<file path="config.mk">
export PLATFORM = asap7
export DESIGN_NAME = alu_cmd_sequencer
export DESIGN_NICKNAME = d
export VERILOG_FILES = /design/src/rtl/alu_seq_pkg.sv /design/src/rtl/alu_cmd_sequencer_result_serializer.sv /design/src/rtl/alu_cmd_sequencer.sv
export SDC_FILE = /design/constraint.sdc
export NUM_CORES = 1
export LEC_CHECK = 0
export BUFFER_PORTS_ARGS = -buffer_cell BUFx2_ASAP7_75t_R
export CORE_AREA = 3 3 14.7 14.9
export CORNER = BC
export CTS_BUF_LIST = BUFx4_ASAP7_75t_R BUFx8_ASAP7_75t_R
export DETAILED_ROUTE_END_ITERATION = 12
export DIE_AREA = 0 0 17.7 17.9
export PLACE_DENSITY = 0.68
export SLEW_MARGIN = 10
export SYNTH_ARGS = -nofsm -noshare
export SYNTH_HDL_FRONTEND = slang
export SYNTH_SLANG_ARGS = --single-unit
export TNS_END_PERCENT = 50
</file>
<file path="constraint.sdc">
# times in ps, capacitances in fF
create_clock -name clk -period 235 [get_ports clk]
set_input_delay 23.5 -clock clk [delete_from_list [all_inputs] [get_ports clk]]
set_output_delay 23.5 -clock clk [all_outputs]
set_load 1 [all_outputs]
</file>
<file path="src/rtl/alu_seq_pkg.sv">
// Shared definitions for the ALU command sequencer.
// Holds the FSM state type, the frame opcodes and the EXEC timeout length.
package alu_seq_pkg;

   typedef enum logic [2:0] {
      IDLE,
      GET_A,
      GET_B,
      GET_FUN,
      EXEC,
      SEND,
      GAP
   } state_t;

   localparam logic [7:0] CMD_FULL  = 8'hCC;
   localparam logic [7:0] CMD_REUSE = 8'hDD;

   localparam int EXEC_TIMEOUT = 4;

endpackage

</file>
<file path="src/rtl/alu_cmd_sequencer_result_serializer.sv">
// Shifts a captured ALU result out LSB byte first, one strobe per free transmitter slot,
// with a guard cycle after every strobe so the transmitter has time to raise tx_busy.
module result_serializer
   import alu_seq_pkg::*;
#(
   parameter int DATA_W   = 8,
   parameter int RESULT_W = 16
) (
   input  logic                clk,
   input  logic                RST,
   input  logic [RESULT_W-1:0] result,
   input  logic                load,
   input  logic                tx_busy,
   output logic [DATA_W-1:0]   tx_data,
   output logic                tx_valid,
   output logic                done
);

   localparam int NBYTES = RESULT_W / DATA_W;
   localparam int IDX_W  = (NBYTES > 1) ? $clog2(NBYTES) : 1;
   localparam logic [IDX_W-1:0] IDX_LAST = IDX_W'(NBYTES - 1);

   logic [RESULT_W-1:0] shift_q, shift_d;
   logic [IDX_W-1:0]    idx_q, idx_d;
   logic                active_q, active_d;
   logic                gap_q, gap_d;

   always_ff @(posedge clk or negedge RST) begin
      if (!RST) begin
         shift_q  <= '0;
         idx_q    <= '0;
         active_q <= 1'b0;
         gap_q    <= 1'b0;
      end else begin
         shift_q  <= shift_d;
         idx_q    <= idx_d;
         active_q <= active_d;
         gap_q    <= gap_d;
      end
   end

   // The current byte always sits in the low lane; each strobe shifts the next one down.
   always_comb begin
      tx_valid = active_q && !gap_q && !tx_busy;
      tx_data  = tx_valid ? shift_q[DATA_W-1:0] : '0;
      done     = tx_valid && (idx_q == IDX_LAST);

      shift_d  = shift_q;
      idx_d    = idx_q;
      active_d = active_q;
      gap_d    = gap_q;

      if (load) begin
         shift_d  = result;
         idx_d    = '0;
         active_d = 1'b1;
         gap_d    = 1'b0;
      end else if (tx_valid) begin
         shift_d  = shift_q >> DATA_W;
         idx_d    = idx_q + 1'b1;
         gap_d    = !done;
         active_d = !done;
      end else if (gap_q) begin
         gap_d = 1'b0;
      end
   end

endmodule

</file>
<file path="src/rtl/alu_cmd_sequencer.sv">
// Parses CMD_FULL / CMD_REUSE byte frames, drives the ALU operands and enable,
// and hands the captured result to the serializer for transmission.
module alu_cmd_sequencer
   import alu_seq_pkg::*;
#(
   parameter int DATA_W    = 8,
   parameter int OPERAND_W = 16,
   parameter int RESULT_W  = 16
) (
   input  logic                 clk,
   input  logic                 RST,
   input  logic [DATA_W-1:0]    rx_data,
   input  logic                 rx_valid,
   output logic [OPERAND_W-1:0] alu_a,
   output logic [OPERAND_W-1:0] alu_b,
   output logic [3:0]           alu_fun,
   output logic                 alu_en,
   input  logic [RESULT_W-1:0]  alu_out,
   input  logic                 alu_valid,
   output logic [DATA_W-1:0]    tx_data,
   output logic                 tx_valid,
   input  logic                 tx_busy,
   output logic                 busy,
   output logic                 err
);

   localparam int OP_BYTES = OPERAND_W / DATA_W;
   localparam int CNT_MAX  = (OP_BYTES > EXEC_TIMEOUT) ? OP_BYTES : EXEC_TIMEOUT;
   localparam int CNT_W    = $clog2(CNT_MAX) + 1;
   localparam logic [CNT_W-1:0] OP_LAST   = CNT_W'(OP_BYTES - 1);
   localparam logic [CNT_W-1:0] EXEC_LAST = CNT_W'(EXEC_TIMEOUT - 1);

   state_t               state_q, state_d;
   logic [CNT_W-1:0]     cnt_q, cnt_d;
   logic                 full_q, full_d;
   logic [OPERAND_W-1:0] shadow_a_q, shadow_a_d;
   logic [OPERAND_W-1:0] shadow_b_q, shadow_b_d;
   logic [OPERAND_W-1:0] alu_a_q, alu_a_d;
   logic [OPERAND_W-1:0] alu_b_q, alu_b_d;
   logic [3:0]           alu_fun_q, alu_fun_d;
   logic                 err_q, err_d;
   logic                 ser_load;
   logic                 ser_done;

   assign alu_a   = alu_a_q;
   assign alu_b   = alu_b_q;
   assign alu_fun = alu_fun_q;
   assign alu_en  = (state_q == EXEC);
   assign busy    = (state_q != IDLE);
   assign err     = err_q;

   always_ff @(posedge clk or negedge RST) begin
      if (!RST) begin
         state_q    <= IDLE;
         cnt_q      <= '0;
         full_q     <= 1'b0;
         shadow_a_q <= '0;
         shadow_b_q <= '0;
         alu_a_q    <= '0;
         alu_b_q    <= '0;
         alu_fun_q  <= '0;
         err_q      <= 1'b0;
      end else begin
         state_q    <= state_d;
         cnt_q      <= cnt_d;
         full_q     <= full_d;
         shadow_a_q <= shadow_a_d;
         shadow_b_q <= shadow_b_d;
         alu_a_q    <= alu_a_d;
         alu_b_q    <= alu_b_d;
         alu_fun_q  <= alu_fun_d;
         err_q      <= err_d;
      end
   end

   always_comb begin
      state_d    = state_q;
      cnt_d      = cnt_q;
      full_d     = full_q;
      shadow_a_d = shadow_a_q;
      shadow_b_d = shadow_b_q;
      alu_a_d    = alu_a_q;
      alu_b_d    = alu_b_q;
      alu_fun_d  = alu_fun_q;
      err_d      = 1'b0;
      ser_load   = 1'b0;

      unique case (state_q)
         IDLE: begin
            cnt_d = '0;
            if (rx_valid) begin
               if (rx_data == DATA_W'(CMD_FULL)) begin
                  full_d  = 1'b1;
                  state_d = GET_A;
               end else if (rx_data == DATA_W'(CMD_REUSE)) begin
                  full_d  = 1'b0;
                  state_d = GET_FUN;
               end else begin
                  err_d = 1'b1;
               end
            end
         end

         // Operand bytes arrive LSB first, so each new byte enters at the top.
         GET_A: begin
            if (rx_valid) begin
               shadow_a_d = {rx_data, shadow_a_q[OPERAND_W-1:DATA_W]};
               if (cnt_q == OP_LAST) begin
                  cnt_d   = '0;
                  state_d = GET_B;
               end else begin
                  cnt_d = cnt_q + 1'b1;
               end
            end
         end

         GET_B: begin
            if (rx_valid) begin
               shadow_b_d = {rx_data, shadow_b_q[OPERAND_W-1:DATA_W]};
               if (cnt_q == OP_LAST) begin
                  cnt_d   = '0;
                  state_d = GET_FUN;
               end else begin
                  cnt_d = cnt_q + 1'b1;
               end
            end
         end

         GET_FUN: begin
            if (rx_valid) begin
               cnt_d = '0;
               if (rx_data[DATA_W-1:4] != '0) begin
                  err_d   = 1'b1;
                  state_d = IDLE;
               end else begin
                  alu_fun_d = rx_data[3:0];
                  if (full_q) begin
                     alu_a_d = shadow_a_q;
                     alu_b_d = shadow_b_q;
                  end
                  state_d = EXEC;
               end
            end
         end

         // cnt_q counts EXEC cycles; the last allowed one without alu_valid is a timeout.
         EXEC: begin
            if (rx_valid) begin
               err_d = 1'b1;
            end
            if (alu_valid) begin
               ser_load = 1'b1;
               cnt_d    = '0;
               state_d  = SEND;
            end else if (cnt_q == EXEC_LAST) begin
               err_d   = 1'b1;
               cnt_d   = '0;
               state_d = IDLE;
            end else begin
               cnt_d = cnt_q + 1'b1;
            end
         end

         SEND: begin
            if (rx_valid) begin
               err_d = 1'b1;
            end
            if (ser_done) begin
               state_d = IDLE;
            end else if (tx_valid) begin
               state_d = GAP;
            end
         end

         GAP: begin
            if (rx_valid) begin
               err_d = 1'b1;
            end
            state_d = SEND;
         end

         default: begin
            state_d = IDLE;
         end
      endcase
   end

   result_serializer #(
      .DATA_W   (DATA_W),
      .RESULT_W (RESULT_W)
   ) u_serializer (
      .clk      (clk),
      .RST      (RST),
      .result   (alu_out),
      .load     (ser_load),
      .tx_busy  (tx_busy),
      .tx_data  (tx_data),
      .tx_valid (tx_valid),
      .done     (ser_done)
   );

endmodule

</file>
==> out/results.txt, run 1 <==
Status -> finished, final reports clean
First-pass DRT Iterations -> 4
Period utilization -> 95.38%
Worst path bufs/invs -> 2
Routed WL -> 1331 µm
Register-to-register setup slack -> 28 ps
Iter 0 DRT Violations -> 155
Max Slew Vio Count -> 0
Post-DRT Antenna Nets -> 0
TritonCTS clock tree -> built
Crit. End Element -> output pin
Combinational fraction of design power -> 40.4%
Switching share of total power -> 35.11%
Synth top area cells -> DFFASRHQNx1 54%, NAND2x1 7.9%, OA21x2 6.0%
Internal power -> 1562 µW
Max-capacitance violation count -> 0
Setup CP Type -> reg2out
Family with the most delay on the worst path -> buffers and inverters
DP HPWL -> 1022 µm
Routed wl M3 -> 647 µm
Critical Path, Cell by Cell -> OR3x1 > BUFx3 > NOR2x1 > BUFx2
Post-synth ARST share -> 100.0%
GP Congestion -> 0.5416
Post-Syn Area -> 66.22 µm²
Total grt overflow -> 0
Nets -> 683
Worst EP arrival -> 201 ps
Fmax -> 4462 MHz
Compound-Gate Fraction of Synth Area -> 17.77%
Row cnt -> 43
Crit path launch -> u_serializer.active_q
Adder-Cell Fraction of Synth Area -> 0%
Setup Viol. Count Final -> 0
Worst Skew -> 3.520 ps
Routed wl M4 -> 147 µm
Die X-Extent -> 17.70 µm
Die area -> 316.8 µm²
Hold crit path type -> in2reg
P_sw -> 845.1 µW
Number of global-route vias before repair -> 4238
Overall Global Routing Usage -> 5.087%
Final Hold Viols -> 0
Hold Path Stages -> 4
Largest family of logic cells by synthesized area -> simple AND/OR/NAND/NOR gates
Mean Syn Cell Area -> 0.1512 µm²
Post-CTS setup buffer count -> 0
Slowest-stage cell, CP -> DFFASRHQNx1
Starting density of the core -> 48.90%
Layout cell share with drive strength beyond 1 -> 34.60%
Largest net degree at the start of global routing -> 37
VDD IR max -> 0.008823 V
Yosys top cell area share -> 54.38%
First-pass GRT wire length -> 2106 µm
Startpoint of the worst hold path -> alu_valid
Setup crit start kind -> flip-flop
PwrDens -> 29320 mW/mm²
Core Box Area -> 135.4 µm²
Yosys top cell by area -> DFFASRHQNx1
Syn-to-layout area delta -> 23.93%
Top FF cell, synth -> DFFASRHQNx1
PostCTS Resize Cnt -> 0
Crit Path Max Fanout -> 33
Crit path depth -> 4
Pwr Total -> 2407 µW
Via count -> 4468
DP Area -> 77.29 µm²
Reg2Reg Depth -> 5
Top-level I/O count -> 77
Xor/xnor share of the synthesized area -> 0.4844%
Length of routed wiring on M2 -> 466 µm
Post-synth top cells -> 95 x DFFASRHQNx1, 60 x INVx1, 60 x NAND2x1
Clock transition at path regs -> 20 ps
Syn Inst Count -> 438
Setup TNS Final -> 0 ps
Ys Warns -> 1
Yosys cell types -> 27
Wirelength per Cell -> 1.787 µm
Post-DR vias/cell -> 5.997
Port buffer count -> 76
CTS root buf -> BUFx4
Fin area -> 82.07 µm²
Die H -> 17.90 µm
Worst Path Required -> 212 ps
Worst R2R End -> u_serializer.shift_q[3]
Antenna diode count -> 0
Simple-gate area share of the yosys netlist -> 19.62%
Slowest Stage Delay on Critical Path -> 49 ps
Worst-Margin Slew -> 103.9 ps
Worst-case clock buffer depth -> 2
H-tree depth -> 3
Clock share of power -> 13.9%
Hold_buf cts -> 44
Worst slack at placement -> 33.41 ps
Min-Delay Endpoint -> cnt_q[0]
Num CTS Buffers -> 9
Leak -> 0.03930 µW
DRC Markers -> 0
# clock sinks -> 95
Final min period -> 224.1 ps
R2R Path Start -> state_q[1]
Worst-skew pair later-pin latency -> 49 ps
Slew Limit Headroom -> 67.53%
FF+latch count, synth -> 95
Seq/Total Area, Yosys -> 54.38%
Sequential share of power -> 45.7%
Top-count cell post-synth -> DFFASRHQNx1
Worst setup margin -> 10.86 ps
RSZ-0062 raised after global routing -> no
-- cells in the final DEF (no fill, tap or decap), types with 9 or more instances in the layout --
cell type	instances
NAND2x1	60
BUFx3	9
NOR2x1	26
AND3x1	16
OA21x2	39
DFFASRHQNx1	95
AND2x2	21
BUFx4	10
AOI21x1	20
TIEHIx1	95
INVx1	60
BUFx2	120
AO21x1	36
OA211x2	10
-- layout make-up --
cell class                 instances  area, µm²
tie                               95      4.155
timing repair buffer             133      10.12
tap                               86      2.508
sequential                        95      36.01
fill                             746      53.35
multi-input combinational        260      25.08
clock buffer                      11      1.196
inverter                          60      2.624
clock inverter                     5     0.3791
-- state kept, by name, indices dropped and copies added, names as in the netlist --
register	cells
full_q	1
u_serializer.shift_q	16
err	1
shadow_b_q	16
cnt_q	3
shadow_a_q	16
u_serializer.active_q	1
alu_b	16
u_serializer.gap_q	1
alu_a	16
state_q	3
alu_fun	4
u_serializer.idx_q	1
-- worst min-delay path: cells and delay by family --
| kind | cells | cell delay (ps) |
|---|---|---|
| buf+inv | 1 | 14 |
| simple gates | 1 | 10 |
| compound gates | 2 | 18 |
-- power groups by stage --
stage                     registers [µW]  logic, µW  clock network, µW
after detailed placement            1120        964                  0
after CTS                           1100        984                340
after global placement              1120        956                  0
after floorplan                     1100        753                  0
final                               1100        972                335
after global routing                1120       1030                355
-- kinds of logic (layout without fill, tap and decap cells) --
group,after synthesis,after routing
other,1,95
AND/OR/NAND/NOR,145,145
flip-flops,95,95
XOR/XNOR,2,2
buffers and inverters,82,209
AO/OA/AOI/OAI,113,113
-- layer usage --
| layer | up-vias | track usage [%] | part of all wire (%) |
|---|---|---|---|
| M7 | - | 0 | 0 |
| M6 | 0 | 0 | 0 |
| M5 | 2 | 2.206 | 5.3 |
| M4 | 57 | 2.819 | 11 |
| M3 | 208 | 10.08 | 49 |
| M2 | 2452 | 9.855 | 35 |
| M1 | 1749 | - | - |
-- metrics by stage --
step / hold WS (ps) / util [%] / cells
6_report: 3.033 / 60.61 / 745
5_1_grt: 1.211 / 60.61 / 745
4_1_cts: 1.052 / 60.61 / 745
3_5_place_dp: 38.56 / 57.07 / 685
3_3_place_gp: 38.37 / 57.07 / 685
2_1_floorplan: 6.597 / - / 532
-- worst max-delay path by stage --
stage                  to
6_report       tx_data[7]
4_1_cts        tx_data[7]
3_3_place_gp     alu_a[0]
5_1_grt        tx_data[7]
2_1_floorplan   alu_a[15]
3_5_place_dp     alu_a[3]
Power figures use the tool's default switching activity.
==> run 2, diff against run 1 <==
--- a/config.mk
+++ b/config.mk
@@ -6,12 +6,12 @@
 export NUM_CORES = 1
 export LEC_CHECK = 0
 export BUFFER_PORTS_ARGS = -buffer_cell BUFx2_ASAP7_75t_R
-export CORE_AREA = 3 3 14.7 14.9
+export CORE_AREA = 3 3 14.1 14.3
 export CORNER = BC
 export CTS_BUF_LIST = BUFx4_ASAP7_75t_R BUFx8_ASAP7_75t_R
 export DETAILED_ROUTE_END_ITERATION = 12
-export DIE_AREA = 0 0 17.7 17.9
-export PLACE_DENSITY = 0.68
+export DIE_AREA = 0 0 17.1 17.3
+export PLACE_DENSITY = 0.75
 export SLEW_MARGIN = 10
 export SYNTH_ARGS = -nofsm -noshare
 export SYNTH_HDL_FRONTEND = slang
==> out/results.txt, run 2 (synthesis results as in run 1) <==
Fmax -> 4511 MHz (was 4462 MHz)
Setup crit start kind -> flip-flop (unchanged)
Number of global-route vias before repair -> 4249 (was 4238)
Final min period -> 221.7 ps (was 224.1 ps)
Crit Path Max Fanout -> 33 (unchanged)
Family with the most delay on the worst path -> buffers and inverters (unchanged)
Worst EP arrival -> 198 ps (was 201 ps)
Worst Path Required -> 212 ps (about the same)
PwrDens -> 29310 mW/mm² (was 29320 mW/mm²)
Die H -> 17.30 µm (was 17.90 µm)
Pwr Total -> 2395 µW (was 2407 µW)
Hold_buf cts -> 43 (was 44)
Setup Viol. Count Final -> 0 (unchanged)
Iter 0 DRT Violations -> 108 (was 155)
H-tree depth -> 3 (unchanged)
Worst-Margin Slew -> 121.3 ps (was 103.9 ps)
CTS root buf -> BUFx4 (unchanged)
Total grt overflow -> 0 (unchanged)
Status -> finished, final reports clean (unchanged)
Post-CTS setup buffer count -> 0 (unchanged)
Row cnt -> 40 (was 43)
Fill cell count -> 630 (was 746)
Critical Path, Cell by Cell -> OR3x1 > BUFx3 > NOR2x1 > BUFx2 (unchanged)
Most common cell after layout, fill and taps aside -> BUFx2 (unchanged)
Setup TNS Final -> 0 ps (unchanged)
Slowest Stage Delay on Critical Path -> 49 ps (about the same)
Leak -> 0.03911 µW (was 0.03930 µW)
Crit. End Element -> output pin (unchanged)
Antenna diode count -> 0 (unchanged)
RSZ-0062 raised after global routing -> no (unchanged)
# clock sinks -> 95 (unchanged)
Crit path depth -> 4 (unchanged)
Hold Path Stages -> 4 (unchanged)
Layout cell share with drive strength beyond 1 -> 34.50% (was 34.60%)
First-pass DRT Iterations -> 3 (was 4)
Slew Limit Headroom -> 62.11% (was 67.53%)
Post-DRT Antenna Nets -> 0 (unchanged)
Num CTS Buffers -> 9 (unchanged)
Wirelength per Cell -> 1.812 µm (was 1.787 µm)
Core Box Area -> 119.6 µm² (was 135.4 µm²)
Via count -> 4512 (was 4468)
Hold crit path type -> in2reg (unchanged)
Worst slack at placement -> 37.20 ps (was 33.41 ps)
Post-DR vias/cell -> 6.114 (was 5.997)
Dpl cells -> 678 (was 685)
DRC Markers -> 0 (unchanged)
Die area -> 295.8 µm² (was 316.8 µm²)
Port buffer count -> 76 (unchanged)
Most frequent cells in the layout -> 120 x BUFx2, 95 x DFFASRHQNx1, 95 x TIEHIx1 (unchanged)
Worst-skew pair later-pin latency -> 49 ps (about the same)
Final Hold Viols -> 0 (unchanged)
Starting density of the core -> 55.39% (was 48.90%)
Setup CP Type -> reg2out (unchanged)
TritonCTS clock tree -> built (unchanged)
Routed WL -> 1337 µm (was 1331 µm)
Worst-case clock buffer depth -> 2 (unchanged)
Top-level I/O count -> 77 (unchanged)
Reg2Reg Depth -> 5 (unchanged)
Worst Skew -> 4.030 ps (was 3.520 ps)
Worst setup margin -> 13.31 ps (was 10.86 ps)
First-pass GRT wire length -> 2123 µm (was 2106 µm)
Max-capacitance violation count -> 0 (unchanged)
Nets -> 682 (was 683)
Clock transition at path regs -> 22 ps (was 20 ps)
Slowest-stage cell, CP -> DFFASRHQNx1 (unchanged)
Overall Global Routing Usage -> 5.449% (was 5.087%)
GP Congestion -> 0.5528 (was 0.5416)
Max Slew Vio Count -> 0 (unchanged)
VDD IR max -> 0.01706 V (was 0.008823 V)
Worst path bufs/invs -> 2 (unchanged)
Post-Layout Cell Count -> 738 (was 745)
Period utilization -> 94.33% (was 95.38%)
DP HPWL -> 994.5 µm (was 1022 µm)
Die X-Extent -> 17.10 µm (was 17.70 µm)
PostCTS Resize Cnt -> 0 (unchanged)
Largest net degree at the start of global routing -> 53 (was 37)
Syn-to-layout area delta -> 23.40% (was 23.93%)
[run 2: changes by cell type in the layout (fill, tap and decap cells not counted), sizes merged]
cell	delta
BUF	-3
INV	+2
[run 2: worst reg2reg max path, stage delays in order, from the launching register on]
cell,delay (ps)
DFFASRHQNx1,45
BUFx3,22
NAND2x1,16
OR3x1,52
OA211x2,47
AO21x1,17
[run 2: layout make-up]
| cell class | count | area, µm² | area share [%] |
|---|---|---|---|
| inverters | 60 | 2.624 | 3.211 |
| well taps | 80 | 2.333 | 2.855 |
| clock inverters | 7 | 0.5686 | 0.6958 |
| multi-input cells | 260 | 25.08 | 30.69 |
| clock buffers | 9 | 0.9185 | 1.124 |
| tie cells | 95 | 4.155 | 5.085 |
| repair buffers | 132 | 10.03 | 12.27 |
| flip-flops and latches | 95 | 36.01 | 44.07 |
[run 2: per-layer routing]
| metal | wire [µm] | up-vias | track usage [%] | part of all wire [%] |
|---|---|---|---|---|
| M1 | - | 1747 | - | - |
| M2 | 456 | 2484 | 10.39 | 34 |
| M3 | 679 | 220 | 11.30 | 51 |
| M4 | 151 | 61 | 3.127 | 11 |
| M5 | 49 | 0 | 1.738 | 3.7 |
| M6 | 0 | 0 | 0 | 0 |
| M7 | 0 | - | 0 | 0 |
[run 2: final timing paths]
check / slack, ps / from / end
worst max-delay path: 13 / u_serializer.active_q / tx_data[5]
worst min-delay path: 2 / alu_valid / cnt_q[0]
worst max register to register: 34 / state_q[0] / u_serializer.shift_q[3]
worst min register to register: 41 / shadow_b_q[0] / shadow_b_q[0]
max in group asynchronous: 181 / RST / state_q[0]
min in group asynchronous: 9 / RST / shadow_a_q[15]
[run 2: metrics by stage]
step                      util, %  hold slack (ps)  area, µm²
after floorplan                 -            6.597      70.33
after global placement      64.43            37.60      77.03
after detailed placement    64.43            36.62      77.03
after CTS                   68.29           0.1187      81.65
after global routing        68.35           0.7789      81.72
final                       68.35            1.615      81.72
[run 2: power by group]
| part | leakage, µW | switching (µW) | internal (µW) | total, µW |
|---|---|---|---|---|
| registers | 0.0107 | 186 | 919 | 1100 |
| clock network | 0.00109 | 216 | 110 | 327 |
| logic | 0.0273 | 456 | 508 | 964 |
==> run 3, diff against run 2 <==
--- a/config.mk
+++ b/config.mk
@@ -6,11 +6,11 @@
 export NUM_CORES = 1
 export LEC_CHECK = 0
 export BUFFER_PORTS_ARGS = -buffer_cell BUFx2_ASAP7_75t_R
-export CORE_AREA = 3 3 14.1 14.3
+export CORE_AREA = 1.5 1.5 12.6 12.8
 export CORNER = BC
 export CTS_BUF_LIST = BUFx4_ASAP7_75t_R BUFx8_ASAP7_75t_R
 export DETAILED_ROUTE_END_ITERATION = 12
-export DIE_AREA = 0 0 17.1 17.3
+export DIE_AREA = 0 0 14.1 14.3
 export PLACE_DENSITY = 0.75
 export SLEW_MARGIN = 10
 export SYNTH_ARGS = -nofsm -noshare
==> out/results.txt, run 3 (synthesis results as in run 1) <==
Status -> finished, final reports clean (unchanged)
Final Hold Viols -> 0 (unchanged)
Setup Viol. Count Final -> 0 (unchanged)
Port buffer count -> 76 (unchanged)
H-tree depth -> 3 (unchanged)
First-pass DRT Iterations -> 3 (unchanged)
Fin util -> 67.17% (was 68.35%)
Overall Global Routing Usage -> 7.330% (was 5.449%)
Top-level I/O count -> 77 (unchanged)
Iter 0 DRT Violations -> 131 (was 108)
Post-DRT Antenna Nets -> 0 (unchanged)
Routed wl M4 -> 114 µm (was 151 µm)
DP HPWL -> 882.5 µm (was 994.5 µm)
Fmax -> 4569 MHz (was 4511 MHz)
Length of routed wiring on M2 -> 422 µm (was 456 µm)
Setup CP Type -> reg2out (unchanged)
Antenna diode count -> 0 (unchanged)
PwrDens -> 29220 mW/mm² (was 29310 mW/mm²)
Worst-skew pair later-pin latency -> 48 ps (was 49 ps)
Layout cell share with drive strength beyond 1 -> 34.75% (was 34.50%)
Max-capacitance violation count -> 0 (unchanged)
Setup crit start kind -> flip-flop (unchanged)
Register area -> 36.01 µm² (unchanged)
Worst Path Required -> 212 ps (about the same)
Most common cell after layout, fill and taps aside -> BUFx2 (unchanged)
Most frequent cells in the layout -> 120 x BUFx2, 95 x DFFASRHQNx1, 95 x TIEHIx1 (unchanged)
GP Congestion -> 0.5352 (was 0.5528)
Worst setup margin -> 16.11 ps (was 13.31 ps)
Die H -> 14.30 µm (was 17.30 µm)
Worst Skew -> 3.110 ps (was 4.030 ps)
Final min period -> 218.9 ps (was 221.7 ps)
Row cnt -> 41 (was 40)
Worst-case clock buffer depth -> 2 (unchanged)
Routed wl M3 -> 612 µm (was 679 µm)
DRC Markers -> 0 (unchanged)
Sequential share of power -> 45.8% (was 46.1%)
Nets -> 683 (was 682)
Slowest Stage Delay on Critical Path -> 49 ps (about the same)
VDD IR max -> 0.01328 V (was 0.01706 V)
Via count -> 4541 (was 4512)
Clock transition at path regs -> 22 ps (about the same)
TritonCTS clock tree -> built (unchanged)
Multi-input logic area -> 25.09 µm² (was 25.08 µm²)
Clock share of power -> 14.2% (was 13.6%)
Crit. End Element -> output pin (unchanged)
Setup TNS Final -> 0 ps (unchanged)
DR top layer -> M5 (unchanged)
Starting density of the core -> 54.04% (was 55.39%)
First-pass GRT wire length -> 1977 µm (was 2123 µm)
CTS root buf -> BUFx4 (unchanged)
Syn-to-layout area delta -> 24.31% (was 23.40%)
RSZ-0062 raised after global routing -> no (unchanged)
Core Box Area -> 122.5 µm² (was 119.6 µm²)
Wirelength per Cell -> 1.613 µm (was 1.812 µm)
DP Area -> 77.29 µm² (was 77.03 µm²)
Crit Path Max Fanout -> 25 (was 33)
Post-CTS setup buffer count -> 0 (unchanged)
Critical Path, Cell by Cell -> OR3x2 > BUFx6f > NOR2x1 > BUFx2 (was OR3x1 > BUFx3 > NOR2x1 > BUFx2)
Die area -> 201.6 µm² (was 295.8 µm²)
Period utilization -> 93.14% (was 94.33%)
Combinational fraction of design power -> 40.1% (was 40.3%)
Worst-Margin Slew -> 101.7 ps (was 121.3 ps)
Slowest-stage cell, CP -> DFFASRHQNx1 (unchanged)
Internal power -> 1555 µW (was 1537 µW)
Fin area -> 82.32 µm² (was 81.72 µm²)
Largest net degree at the start of global routing -> 58 (was 53)
Total grt overflow -> 0 (unchanged)
Number of global-route vias before repair -> 4309 (was 4249)
Slew Limit Headroom -> 68.22% (was 62.11%)
Num CTS Buffers -> 9 (unchanged)
Max Slew Vio Count -> 0 (unchanged)
Pwr Total -> 2405 µW (was 2395 µW)
Worst slack at placement -> 37.65 ps (was 37.20 ps)
Switching share of total power -> 35.33% (was 35.84%)
Routed WL -> 1195 µm (was 1337 µm)
Fill cell count -> 652 (was 630)
Leak -> 0.03963 µW (was 0.03911 µW)
P_sw -> 849.9 µW (was 858.4 µW)
Post-DR vias/cell -> 6.128 (was 6.114)
# clock sinks -> 95 (unchanged)
Die X-Extent -> 14.10 µm (was 17.10 µm)
Hold crit path type -> in2reg (unchanged)
Worst EP arrival -> 195 ps (was 198 ps)
## run 3: cell types whose count changed in the layout (fill, tap and decap cells not counted), sizes merged
cell,before,now
BUF,141,143
INV,67,65
CKINVDC,0,1
## run 3: layer usage
metal / vias to the layer above / GRT usage [%]
M1: 1749 / -
M2: 2475 / 15.93
M3: 260 / 15.13
M4: 57 / 2.472
M5: 0 / 2.287
M6: 0 / 0
M7: - / 0
## run 3: worst paths after layout
kind,from,endpoint,slack [ps],depth (start not counted)
worst min-delay path,rx_data[7],shadow_b_q[15],3,3
worst max register to register,state_q[1],u_serializer.shift_q[1],31,5
min in group asynchronous,RST,alu_fun[2],7,4
worst min register to register,shadow_a_q[6],shadow_a_q[6],41,1
worst max-delay path,u_serializer.active_q,tx_data[7],16,4
max in group asynchronous,RST,shadow_a_q[4],190,4
## run 3: cell type report
type / instances / share of cell area [%]
sequential: 95 / 43.75
tie: 95 / 5.048
clock buffer: 10 / 1.328
clock inverter: 6 / 0.8679
multi-input combinational: 260 / 30.48
tap: 82 / 2.905
inverter: 60 / 3.188
timing repair buffer: 133 / 12.43
## run 3: what timing repair did
| action | 4_1_cts | 5_1_grt |
|---|---|---|
| hold buffers | 44 | 0 |
| endpoints found under the hold margin | 43 | 0 |
| endpoints found under the setup margin | 0 | 5 |
| gates resized for setup | 0 | 1 |
## run 3: power by group through the flow
stage               sequential [µW]  combinational [µW]  clock, µW
floorplan                      1100                 753          0
global placement               1120                 938          0
detailed placement             1120                 951          0
CTS                            1100                 970        346
global route                   1120                1020        362
finish                         1100                 964        341
## run 3: metrics by stage
| stage | hold WS [ps] | std cells |
|---|---|---|
| after detailed placement | 28.49 | 681 |
| after global placement | 28.56 | 681 |
| after floorplan | 6.597 | 532 |
| after CTS | 1.755 | 741 |
| after global routing | 0.9690 | 741 |
| final | 3.314 | 741 |
## run 3: critical path: cells and delay by family (launching register included)
kind          cells  cell delay (ps)
buf+inv           2               42
flops             1               49
simple gates      2               51
